<file path="config.mk">
export PLATFORM = asap7
export DESIGN_NAME = automorph_ctrl
export DESIGN_NICKNAME = d
export VERILOG_FILES = /design/src/rtl/automorph_pkg.sv /design/src/rtl/automorph_ctrl_valid_delay_line.sv /design/src/rtl/automorph_ctrl.sv
export SDC_FILE = /design/constraint.sdc
export NUM_CORES = 1
export LEC_CHECK = 0
export ABC_AREA = 1
export ABC_CLOCK_PERIOD_IN_PS = 290
export BUFFER_PORTS_ARGS = -buffer_cell BUFx2_ASAP7_75t_R
export CAP_MARGIN = 40
export CORE_ASPECT_RATIO = 1.1
export CORE_MARGIN = 1
export CORE_UTILIZATION = 55
export CORNER = BC
export CTS_BUF_LIST = BUFx4_ASAP7_75t_R BUFx8_ASAP7_75t_R
export DETAILED_ROUTE_END_ITERATION = 10
export PLACE_DENSITY = 0.87
export SYNTH_ARGS = -nofsm -noshare
export SYNTH_HDL_FRONTEND = slang
export SYNTH_SLANG_ARGS = --single-unit
export TNS_END_PERCENT = 30
</file>
<file path="constraint.sdc">
# times in ps, capacitances in fF
create_clock -name clk -period 290 [get_ports clk]
set_input_delay 14.5 -clock clk [delete_from_list [all_inputs] [get_ports clk]]
set_output_delay 14.5 -clock clk [all_outputs]
set_load 1 [all_outputs]
</file>
<file path="src/rtl/automorph_pkg.sv">
// automorph_pkg: shared definitions for the Galois-automorphism sequencer.
//   state_e       - sequencer FSM states (2-bit encoding)
//   N_COEFF       - coefficients per limb for the default index width
//   DRAIN_CYCLES  - DRAIN state length for the default read latency
//   n_coeff()     - coefficients per limb for an arbitrary index width
//   drain_cycles()- DRAIN state length for an arbitrary read latency
package automorph_pkg;

  typedef enum logic [1:0] {
    ST_IDLE  = 2'd0,
    ST_READ  = 2'd1,
    ST_GAP   = 2'd2,
    ST_DRAIN = 2'd3
  } state_e;

  localparam int DEF_INDEX_WIDTH = 13;
  localparam int DEF_RD_LAT      = 2;

  localparam int N_COEFF      = 1 << (DEF_INDEX_WIDTH - 1);
  localparam int DRAIN_CYCLES = DEF_RD_LAT + 1;

  function automatic int n_coeff(input int index_width);
    return 1 << (index_width - 1);
  endfunction

  // One extra cycle beyond the read latency covers the shuffle write stage.
  function automatic int drain_cycles(input int rd_lat);
    return rd_lat + 1;
  endfunction

endpackage

</file>
<file path="src/rtl/automorph_ctrl_valid_delay_line.sv">
// valid_delay_line: fixed-depth shift register, asynchronously cleared to 0.
//   clk    in          clock
//   rst_n  in          asynchronous active-low reset
//   din_i  in  WIDTH   value entering the line
//   dout_o out WIDTH   din_i delayed by DEPTH cycles (DEPTH >= 1)
module valid_delay_line #(
  parameter int WIDTH = 1,
  parameter int DEPTH = 1
) (
  input  logic             clk,
  input  logic             rst_n,
  input  logic [WIDTH-1:0] din_i,
  output logic [WIDTH-1:0] dout_o
);

  logic [WIDTH-1:0] stage_q [DEPTH];

  always_ff @(posedge clk or negedge rst_n) begin
    if (!rst_n) begin
      for (int i = 0; i < DEPTH; i++) stage_q[i] <= '0;
    end else begin
      stage_q[0] <= din_i;
      for (int i = 1; i < DEPTH; i++) stage_q[i] <= stage_q[i-1];
    end
  end

  assign dout_o = stage_q[DEPTH-1];

endmodule

</file>
<file path="src/rtl/automorph_ctrl.sv">
// automorph_ctrl: job sequencer for the Galois-automorphism shuffle datapath.
// Streams every limb's N coefficients out of source BRAM in natural order,
// feeds the shuffle unit a read-latency-aligned valid, tags shuffle writes
// with their limb, and separates limbs with an idle bubble so the shuffle
// unit can clear its index accumulator.
//   clk           in   clock
//   rst_n         in   asynchronous active-low reset (aborts any job)
//   i_start       in   job request pulse, honoured only when idle
//   i_galois_elt  in   Galois element (must be odd)
//   i_num_limbs   in   limbs in job (must be nonzero)
//   o_busy        out  accepted start through done pulse inclusive
//   o_done        out  one-cycle job-complete pulse
//   o_err         out  one-cycle pulse on a rejected start
//   o_rd_en       out  source BRAM read enable
//   o_rd_addr     out  source coefficient address
//   o_rd_limb     out  limb being read
//   o_sh_valid    out  shuffle i_valid (o_rd_en delayed RD_LAT)
//   o_galois_elt  out  latched Galois element
//   o_wr_limb     out  limb of the shuffle write in flight
module automorph_ctrl
  import automorph_pkg::*;
#(
  parameter int INDEX_WIDTH = DEF_INDEX_WIDTH,
  parameter int LIMB_WIDTH  = 4,
  parameter int RD_LAT      = DEF_RD_LAT,
  parameter int GAP_CYCLES  = 1
) (
  input  logic                   clk,
  input  logic                   rst_n,
  input  logic                   i_start,
  input  logic [INDEX_WIDTH-1:0] i_galois_elt,
  input  logic [LIMB_WIDTH-1:0]  i_num_limbs,
  output logic                   o_busy,
  output logic                   o_done,
  output logic                   o_err,
  output logic                   o_rd_en,
  output logic [INDEX_WIDTH-2:0] o_rd_addr,
  output logic [LIMB_WIDTH-1:0]  o_rd_limb,
  output logic                   o_sh_valid,
  output logic [INDEX_WIDTH-1:0] o_galois_elt,
  output logic [LIMB_WIDTH-1:0]  o_wr_limb
);

  localparam int ADDR_W  = INDEX_WIDTH - 1;
  localparam int NC      = n_coeff(INDEX_WIDTH);
  localparam int DRAIN_N = drain_cycles(RD_LAT);
  localparam int CNT_MAX = (GAP_CYCLES > DRAIN_N) ? GAP_CYCLES : DRAIN_N;
  localparam int CNT_W   = $clog2(CNT_MAX + 1);

  localparam logic [ADDR_W-1:0] ADDR_LAST  = ADDR_W'(NC - 1);
  localparam logic [CNT_W-1:0]  GAP_LAST   = CNT_W'(GAP_CYCLES - 1);
  localparam logic [CNT_W-1:0]  DRAIN_LAST = CNT_W'(DRAIN_N - 1);

  state_e                 state_q, state_d;
  logic [ADDR_W-1:0]      addr_q, addr_d;
  logic [LIMB_WIDTH-1:0]  limb_q, limb_d;
  logic [LIMB_WIDTH-1:0]  nlimbs_q, nlimbs_d;
  logic [INDEX_WIDTH-1:0] galois_q, galois_d;
  logic [CNT_W-1:0]       cnt_q, cnt_d;
  logic                   busy_q, busy_d;
  logic                   done_q, done_d;
  logic                   err_q, err_d;
  logic                   rd_en;

  logic start_ok;
  logic start_good;
  logic accept;
  logic last_addr;
  logic last_limb;

  // busy_q is still high during the done cycle, so a start there is ignored.
  assign start_ok   = i_start && (state_q == ST_IDLE) && !busy_q;
  assign start_good = i_galois_elt[0] && (i_num_limbs != '0);
  assign accept     = start_ok && start_good;
  assign last_addr  = (addr_q == ADDR_LAST);
  assign last_limb  = (limb_q == (nlimbs_q - LIMB_WIDTH'(1)));

  // State and control registers
  always_ff @(posedge clk or negedge rst_n) begin
    if (!rst_n) begin
      state_q  <= ST_IDLE;
      addr_q   <= '0;
      limb_q   <= '0;
      nlimbs_q <= '0;
      galois_q <= '0;
      cnt_q    <= '0;
      busy_q   <= 1'b0;
      done_q   <= 1'b0;
      err_q    <= 1'b0;
    end else begin
      state_q  <= state_d;
      addr_q   <= addr_d;
      limb_q   <= limb_d;
      nlimbs_q <= nlimbs_d;
      galois_q <= galois_d;
      cnt_q    <= cnt_d;
      busy_q   <= busy_d;
      done_q   <= done_d;
      err_q    <= err_d;
    end
  end

  // Next-state logic
  always_comb begin
    state_d = state_q;
    unique case (state_q)
      ST_IDLE:  if (accept) state_d = ST_READ;
      ST_READ:  if (last_addr) state_d = last_limb ? ST_DRAIN : ST_GAP;
      ST_GAP:   if (cnt_q == GAP_LAST) state_d = ST_READ;
      ST_DRAIN: if (cnt_q == DRAIN_LAST) state_d = ST_IDLE;
      default:  state_d = ST_IDLE;
    endcase
  end

  // Address, limb and bubble/drain counters
  always_comb begin
    addr_d   = addr_q;
    limb_d   = limb_q;
    nlimbs_d = nlimbs_q;
    galois_d = galois_q;
    cnt_d    = cnt_q;
    unique case (state_q)
      ST_IDLE: begin
        if (accept) begin
          addr_d   = '0;
          limb_d   = '0;
          nlimbs_d = i_num_limbs;
          galois_d = i_galois_elt;
          cnt_d    = '0;
        end
      end
      ST_READ: begin
        // Address wraps from N-1 to 0 by natural overflow.
        addr_d = addr_q + ADDR_W'(1);
        cnt_d  = '0;
        if (last_addr && !last_limb) limb_d = limb_q + LIMB_WIDTH'(1);
      end
      ST_GAP, ST_DRAIN: cnt_d = cnt_q + CNT_W'(1);
      default: ;
    endcase
  end

  // Outputs
  always_comb begin
    rd_en  = (state_q == ST_READ);
    done_d = (state_q == ST_DRAIN) && (cnt_q == DRAIN_LAST);
    err_d  = start_ok && !start_good;
    busy_d = busy_q;
    if (accept)      busy_d = 1'b1;
    else if (done_q) busy_d = 1'b0;
  end

  // Read enable becomes the shuffle valid after the BRAM latency.
  valid_delay_line #(
    .WIDTH (1),
    .DEPTH (RD_LAT)
  ) u_vld_dly (
    .clk    (clk),
    .rst_n  (rst_n),
    .din_i  (rd_en),
    .dout_o (o_sh_valid)
  );

  // The shuffle writes one cycle after it sees valid, hence the extra stage.
  valid_delay_line #(
    .WIDTH (LIMB_WIDTH),
    .DEPTH (RD_LAT + 1)
  ) u_limb_dly (
    .clk    (clk),
    .rst_n  (rst_n),
    .din_i  (limb_q),
    .dout_o (o_wr_limb)
  );

  assign o_busy       = busy_q;
  assign o_done       = done_q;
  assign o_err        = err_q;
  assign o_rd_en      = rd_en;
  assign o_rd_addr    = addr_q;
  assign o_rd_limb    = limb_q;
  assign o_galois_elt = galois_q;

endmodule

</file>
Word-level counts from Yosys, hierarchy flattened
Index checks and enable logic that the tools add are counted.

Output and inout bits: 38. Logic and storage cells: 64. Flip-flop bits (word level): 54.

Multiplexer cells: 15. Equality and inequality tests: 11. Add/sub/neg operators: 4. Reduce and logical (&&, ||, !) cells: 20.

Operators by type and width (number): $pmux W12 S2 (1); $add A12 B1 Y12 const B (1); $eq A12 B12 Y1 const B (1); $mux W12 (1); $mux W2 (5); $ne A2 B2 Y1 const B (5); $mux W4 (2); $pmux W2 S4 (1); $pmux W4 S2 (1); $logic_and A1 B1 Y1 (7); $eq A2 B2 Y1 const B (3); $pmux W2 S3 (1); $add A4 B1 Y4 const B (1); $eq A4 B4 Y1 (1); $logic_not A2 Y1 (2); $reduce_and A2 Y1 (2); $reduce_and A4 Y1 (1); $reduce_bool A2 Y1 (2); $reduce_bool A4 Y1 (1); $sub A4 B1 Y4 const B (1); $logic_not A1 Y1 (3); $mux W1 (3); $reduce_and A3 Y1 (1); $add A2 B1 Y2 const B (1); 2 further kinds (2).

Longest topological paths before layout
Gate-level depths: netlist (run 1).

Depth after elaboration: 6. Mapped depth: 10. Mapped depth without buffers: 10.

By module
A second synthesis (run 1) with hierarchy kept.

Cell total of the unflattened synthesis: 289. Area total of the unflattened synthesis: 41.349 um^2.

By module, submodules not included: automorph_ctrl (area an instance 34.642 um^2, cells an instance 255, instances 1); valid_delay_line (u_limb_dly) (area an instance 5.759 um^2, cells an instance 29, instances 1); valid_delay_line (u_vld_dly) (area an instance 0.948 um^2, cells an instance 5, instances 1).

Worst setup path before layout (run 1)
No wires, ideal clock.

Kind: register to register. Start point: reg addr_q[0], in the netlist o_rd_addr[0]. End point: reg limb_q[0], in the netlist o_rd_limb[0]. Data required time: 275.0 ps. Setup time: 15.0 ps. Arrival time: 171.1 ps. Setup slack: 103.9 ps. Cell stages (with the launch flop): 9. Cells stage by stage: DFFASRHQNx1 NOR2x1 NAND2x2 NOR2x2 NAND3x2 NOR2x2 AOI21x1 NAND2x1 NAND2x1.

Word-level cells in the longest chain between the ends: 4.

RTL lines: start: declaration (line automorph_ctrl.sv:55) `logic [ADDR_W-1:0] addr_q, addr_d;`; start signal: assignment (line automorph_ctrl.sv:92) `addr_q <= addr_d;`; $eq A12 B12 Y1 (line automorph_ctrl.sv:75) `assign last_addr = (addr_q == ADDR_LAST);`; $logic_and A1 B1 Y1 (line automorph_ctrl.sv:136) `if (last_addr && !last_limb) limb_d = limb_q + LIMB_WIDTH'(1);`; $ne A2 B2 Y1 (no source line); $reduce_and A3 Y1 (no source line); end signal: assignment (line automorph_ctrl.sv:93) `limb_q <= limb_d;`; end: declaration (line automorph_ctrl.sv:56) `logic [LIMB_WIDTH-1:0] limb_q, limb_d;`.

No other way between the ends. A chain may end at the register's enable or synchronous reset.

Worst setup path in the final report (run 1)
Start point: reg state_q[1]. End point: reg addr_q[9], in the netlist o_rd_addr[9].

Word-level cells in the longest chain between the ends: 6. Elaborated cells between the ends (all ways): 9. Classes of those cells: eq/ne: 2; mux: 1; reduce/logical: 6.

RTL lines: start: declaration (line automorph_ctrl.sv:54) `state_e state_q, state_d;`; start signal: assignment (line automorph_ctrl.sv:91) `state_q <= state_d;`; $logic_not A2 Y1 (line automorph_ctrl.sv:72, automorph_ctrl.sv:122); $logic_and A1 B1 Y1 (2 in a row) (line automorph_ctrl.sv:72) `assign start_ok = i_start && (state_q == ST_IDLE) && !busy_q;`; $logic_and A1 B1 Y1 (line automorph_ctrl.sv:74) `assign accept = start_ok && start_good;`; $ne A2 B2 Y1 (no source line); $reduce_and A2 Y1 (no source line).

Several ways; a longest one is shown, not always the timed one.

==> impl_metrics.json, run 1 <==
{
  "synthesis.area_um2": 40.7,
  "antenna_left": 0,
  "drive_gt1_share_pct": 31.9,
  "cts_buffer_depth": 2,
  "required_ps": 322,
  "final_cell_mix": "BUFx2, INVx1, DFFASRHQNx1, TIEHIx1, NAND2x1",
  "io_buffers": 57,
  "gp_congestion": 0.543,
  "critPathMaxStageDelay_ps": 67,
  "p_leak_uw": 0.0267,
  "final_nets": 433,
  "path_delay_family": "simple AND/OR/NAND/NOR gates",
  "cts_tree": "built",
  "core_um2": 72.7,
  "critical_path.slowest_cell": "DFFASRHQNx1",
  "clock-sinks": 54,
  "numCtsBuffers": 5,
  "placed_cells": 449,
  "fin_util_pct": 70.0,
  "synth_compound_area_share_pct": 13.9,
  "grt.overflow.total": 0,
  "maxCapViolCount": 0,
  "hp-class": "in2async",
  "violations": "hold timing",
  "maxSlewViolCount": 0,
  "synthArstFlopShare_pct": 100,
  "synthAdderAreaFrac_pct": 0,
  "path_cells": "AND2x4 > AND3x4 > NAND2x2 > NAND2x2 > NAND2x2 > AO22x1",
  "max_freq_ghz": 4.21,
  "crit_fanout": 17,
  "synth_cells": 284,
  "cp_num_buf_inv": 0,
  "drc": 0,
  "fp-row-count": 33,
  "fp.dieW_um": 10.2,
  "post-dp-hpwl_um": 510,
  "cts_root_buffer": "BUFx4",
  "critPathMostFrequentCell": "NAND2x2",
  "viasPerCell": 5.64,
  "power.density_nw_per_um2": 6650,
  "grt_pass1_vias": 2655,
  "synth_comb_area_leader": "simple AND/OR/NAND/NOR gates",
  "drtIter0Drc": 35,
  "syn2layout_area_growth_pct": 24.9,
  "rsz0062_at_grt": "no",
  "ys_types": 29,
  "antenna_cells": 0,
  "final_cells": 480,
  "htreeDepth": 2,
  "drt_wl_total_um": 697,
  "cts-resized-gates": 0,
  "grt_max_degree": 55,
  "die_y_um": 11.0,
  "synth_top_flop_cell": "DFFASRHQNx1",
  "drtPass1Iterations": 3,
  "worst_setup_path_start_kind": "register",
  "hold_ws_ps": -0.344,
  "grt_pass1_wl_um": 1160,
  "ys_seq_elements": 54,
  "clkTransAtPathRegs_ps": 22,
  "initial_core_util_pct": 56.1,
  "layout_commonest_cell": "BUFx2",
  "synth-warning-count": 1,
  "grt_util_all_layers_pct": 8.05,
  "ioPinCount": 58,
  "syn_area_per_cell_um2": 0.143,
  "period_minus_slack_ps": 238,
  "num_vias": 2705,
  "critPathKind": "reg2reg",
  "die-area_um2": 113,
  "post-route-period-util_pct": 82.0,
  "endpoint_kind": "register",
  "arrival_ps": 270,
  "hold_viol_final": 1,
  "max-slew-margin-rel_pct": 74.5,
  "worstMarginPinSlew_ps": 81.7,
  "synthXorXnorAreaFrac_pct": 4.72,
  "setup_tns_ps": 0,
  "ys_seq_area_share_pct": 50.3,
  "peakVddDrop_uv": 2280,
  "synth-simple-area-share_pct": 21.7,
  "outcome": "finished with violations",
  "finClkSkew_ps": 3.74,
  "nFillCells": 390,
  "setup_viol": 0,
  "clock_latency_ps": 45,
  "wl_per_cell_um": 1.45
}
-- synth_stat cells, types with 4 or more instances --
master | count | share of area [%]
XOR2x2 | 10 | 3.9
NAND2x2 | 4 | 1.4
INVx1 | 59 | 6.3
OAI21x1 | 5 | 1.4
AO22x2 | 7 | 2.5
BUFx2 | 9 | 1.6
DFFASRHQNx1 | 54 | 50
AO21x1 | 26 | 5.6
NAND2x1 | 28 | 6.0
AND3x1 | 17 | 3.7
NOR2x1 | 24 | 5.2
AOI21x1 | 8 | 2.3
OA21x2 | 4 | 1.0
AND2x2 | 8 | 1.7
-- flip-flops by register name, summed over array words and instances (netlist names) --
| name | cells |
|---|---|
| o_galois_elt | 13 |
| nlimbs_q | 4 |
| o_busy | 1 |
| o_done | 1 |
| o_err | 1 |
| u_limb_dly.dout_o | 4 |
| state_q | 2 |
| u_vld_dly.dout_o | 1 |
| o_rd_addr | 12 |
| u_vld_dly.stage_q | 1 |
| o_rd_limb | 4 |
| cnt_q | 2 |
| u_limb_dly.stage_q | 8 |
-- metal layers --
layer | vias up | wire length, um | track usage (%)
M1 | 1066 | - | -
M2 | 1475 | 226 | 14.8
M3 | 120 | 389 | 18.7
M4 | 42 | 44 | 2.26
M5 | 2 | 35 | 3.23
M6 | 0 | 0 | 0
M7 | - | 0 | 0
-- power breakdown --
part	internal, uW	switching, uW
Clock	48.1	93.1
Sequential	168	0
Combinational	11.4	18.0
-- timing repair --
action | in CTS | in global routing
setup buffers | 0 | 0
hold buffers | 19 | 3
endpoints found under the hold margin | 16 | 14
-- kinds of logic (layout without fill, tap and decap cells) --
family,after synthesis,after routing
and+or+nand+nor,90,90
buffers and inverters,74,151
other,1,54
AOI/OAI and AO/OA,53,53
DFF,54,54
xor gates and xnor gates,12,12
-- tightest hold or removal path, cell delays in order --
cell and delay (ps):
BUFx2 10, BUFx2 11, BUFx2 15, BUFx16f 17
-- through the flow --
step	worst slack, ps	power, uW	cell area (um2)
final	52.3	338	50.9
after global routing	45.6	350	50.9
after CTS	54.7	337	50.3
after detailed placement	57.6	194	48.2
after global placement	60.7	194	48.2
after floorplan	104	183	43.1
-- area by class of cell --
cell class	instances	area, um2	area share, %
sequential	54	20.5	40.2
clock buffer	5	0.510	1.00
inverter	62	2.77	5.45
timing repair buffer	81	6.17	12.1
multi-input combinational	155	16.4	32.3
clock inverter	3	0.248	0.487
tie	54	2.36	4.64
tap	66	1.92	3.78
-- path summary, 6_finish.rpt --
| check | start | endpoint | slack [ps] | depth (start not counted) |
|---|---|---|---|---|
| max | state_q[1]$_DFFE_PN0P_ | o_rd_addr[9]$_DFFE_PN0P_ | 52 | 6 |
| min | rst_n | o_galois_elt[2]$_DFFE_PN0P_ | -0.3 | 4 |
| max reg2reg | state_q[1]$_DFFE_PN0P_ | o_rd_addr[9]$_DFFE_PN0P_ | 52 | 6 |
| min reg2reg | u_limb_dly.stage_q[8]$_DFF_PN0_ | u_limb_dly.stage_q[4]$_DFF_PN0_ | 31 | 1 |
| max in group asynchronous | rst_n | u_limb_dly.stage_q[5]$_DFF_PN0_ | 267 | 4 |
| min in group clk | i_galois_elt[10] | o_galois_elt[10]$_DFFE_PN0P_ | 2 | 4 |
Power figures use the tool's default switching activity.
==> inputs of run 2 (changes only) <==
ABC_CLOCK_PERIOD_IN_PS = 210   (was 290)
CORE_UTILIZATION = 52   (was 55)
PLACE_DENSITY = 0.86   (was 0.87)
clock period = 210 ps   (was 290 ps; I/O delays follow)
==> run 2 against run 1 <==
- the run now ends clean
- register-to-register slack worse by 47 ps
- die area up 4.7%
- final cell count is 4.8% higher
- global-route usage about the same
- core utilization decreased by 1.5 points
- clock skew is 0.12 ps higher
- sequential power is 38% higher
- critical path depth up 1
- non-clock buffer count up 21
- worst setup slack worse by 47 ps
- clock-buffer cell count stayed put
- sequential cell count unchanged
==> impl_metrics.json, run 2 (synthesis results as in run 1) <==
{
  "cts_buffer_depth": 2,
  "critical_path.slowest_cell": "DFFASRHQNx1",
  "pwr-share-clk_pct": 42.5,
  "switching_share_pct": 33.5,
  "grt_max_degree": 31,
  "max-slew-margin-rel_pct": 75.5,
  "largest_register_ffs": 13,
  "path_cells": "AND2x4 > AND3x4 > NAND2x2 > BUFx3 > OAI21x1 > NAND2x1 > NAND2x1",
  "grt_util_all_layers_pct": 8.04,
  "io_buffers": 57,
  "core_um2": 76.8,
  "worst_setup_path_start_kind": "register",
  "critPathMostFrequentCell": "NAND2x1",
  "hp-class": "in2reg",
  "grt_pass1_wl_um": 1220,
  "grt_pass1_vias": 2804,
  "hold_path.startpoint": "i_num_limbs[2]",
  "period_minus_slack_ps": 204,
  "htreeDepth": 2,
  "fp-row-count": 34,
  "whs_path_depth": 4,
  "post-dp-hpwl_um": 529,
  "layout_commonest_cell": "BUFx2",
  "internal_power_uw": 320,
  "numCtsBuffers": 5,
  "peakVddDrop_uv": 4310,
  "max_freq_ghz": 4.89,
  "maxSlewViolCount": 0,
  "setup_viol": 0,
  "r2r-start": "state_q[0]$_DFFE_PN0P_",
  "ioPinCount": 58,
  "endpoint_kind": "register",
  "drtPass1Iterations": 3,
  "path_delay_family": "simple AND/OR/NAND/NOR gates",
  "outcome": "finished clean",
  "crit_fanout": 15,
  "clock_latency_ps": 45,
  "pwr-share-seq_pct": 48.1,
  "hold_ws_ps": 0.876,
  "die_y_um": 11.3,
  "wl_per_cell_um": 1.46,
  "drt_wl_total_um": 734,
  "cts_root_buffer": "BUFx4",
  "antenna_left": 0,
  "critPathKind": "reg2reg",
  "num_vias": 2831,
  "required_ps": 242,
  "maxCapViolCount": 0,
  "p_leak_uw": 0.0282,
  "hold_viol_final": 0,
  "antenna_cells": 0,
  "crit_cells": 7,
  "finClkSkew_ps": 3.86,
  "drive_gt1_share_pct": 35.2,
  "cts-resized-gates": 0,
  "setup_tns_ps": 0,
  "rsz0062_at_grt": "no",
  "drtIter0Drc": 19,
  "grt.overflow.total": 0,
  "post-route-period-util_pct": 97.4,
  "gp_congestion": 0.555,
  "drc": 0,
  "critPathMaxStageDelay_ps": 55,
  "viasPerCell": 5.63,
  "cts_tree": "built",
  "clock-sinks": 54,
  "combPwrFrac_pct": 9.4,
  "switchingPower_uw": 162,
  "r2r_cells": 7,
  "clkTransAtPathRegs_ps": 25,
  "syn2layout_area_growth_pct": 29.2,
  "fp.dieW_um": 10.4,
  "cp_num_buf_inv": 1,
  "die-area_um2": 118,
  "initial_core_util_pct": 53.0,
  "final_nets": 454,
  "power.density_nw_per_um2": 9150,
  "worstMarginPinSlew_ps": 78.4,
  "crit_start": "state_q[0]$_DFFE_PN0P_",
  "arrival_ps": 236,
  "final_cell_mix": "BUFx2, INVx1, DFFASRHQNx1, TIEHIx1, NAND2x1"
}
-- run 2: changes by cell type in the layout (fill, tap and decap cells not counted), sizes merged --
cell / previous run / this run
BUF: 86 / 107
CKINVDC: 0 / 1
INV: 65 / 64
-- run 2: layer usage --
layer	global-route usage, %	wire length [um]	vias up
M1	-	-	1108
M2	15.9	248	1533
M3	17.9	398	144
M4	2.36	46	46
M5	2.95	40	0
M6	0	0	0
M7	0	0	-
-- run 2: final timing paths --
path	endpoint	slack, ps
max	o_rd_limb[2]$_DFFE_PN0P_	6
min	nlimbs_q[2]$_DFFE_PN0P_	0.9
max reg2reg	o_rd_limb[2]$_DFFE_PN0P_	6
min reg2reg	u_limb_dly.dout_o[3]$_DFF_PN0_	31
max in group asynchronous	o_galois_elt[2]$_DFFE_PN0P_	168
min in group asynchronous	u_limb_dly.stage_q[10]$_DFF_PN0_	10
-- run 2: final cells by class --
cell class                      instances  area, um2
Sequential cell                        54       20.5
Multi-Input combinational cell        155       16.4
Timing Repair Buffer                  102       7.64
Fill cell                             407       24.2
Clock buffer                            5      0.510
Tie cell                               54       2.36
Inverter                               62       2.77
Clock inverter                          3      0.496
Tap cell                               68       1.98
-- run 2: worst reg2reg max path, delay by kind of cell, from the launching register on --
family,cells,stage delay (ps)
AO/OA/AOI/OAI,1,18
flip-flops,1,55
AND/OR/NAND/NOR,5,92
buffers and inverters,1,26
-- run 2: through the flow --
step | power [uW] | cell area [um2] | instances | util (%) | setup WS (ps)
CTS | 482 | 52.5 | 501 | 68.3 | 7.55
floorplan | 252 | 43.1 | 337 | - | 23.9
finish | 482 | 52.6 | 503 | 68.5 | 5.56
global placement | 270 | 48.9 | 458 | 63.7 | 14.3
global route | 495 | 52.6 | 503 | 68.5 | 1.26
detailed placement | 270 | 48.9 | 458 | 63.7 | 10.9
-- run 2: what timing repair did --
item / 4_1_cts / 5_1_grt
hold buffers: 35 / 0
setup endpoints to repair: 0 / 6
setup buffers: 0 / 2
hold endpoints to repair: 40 / 0
-- run 2: power groups by stage --
stage | Combinational (uW) | Clock (uW) | Sequential, uW
final | 45.5 | 205 | 232
after global routing | 48.3 | 215 | 232
after CTS | 44.5 | 206 | 232
after detailed placement | 30.3 | 0 | 240
after global placement | 30.1 | 0 | 240
after floorplan | 12.3 | 0 | 240
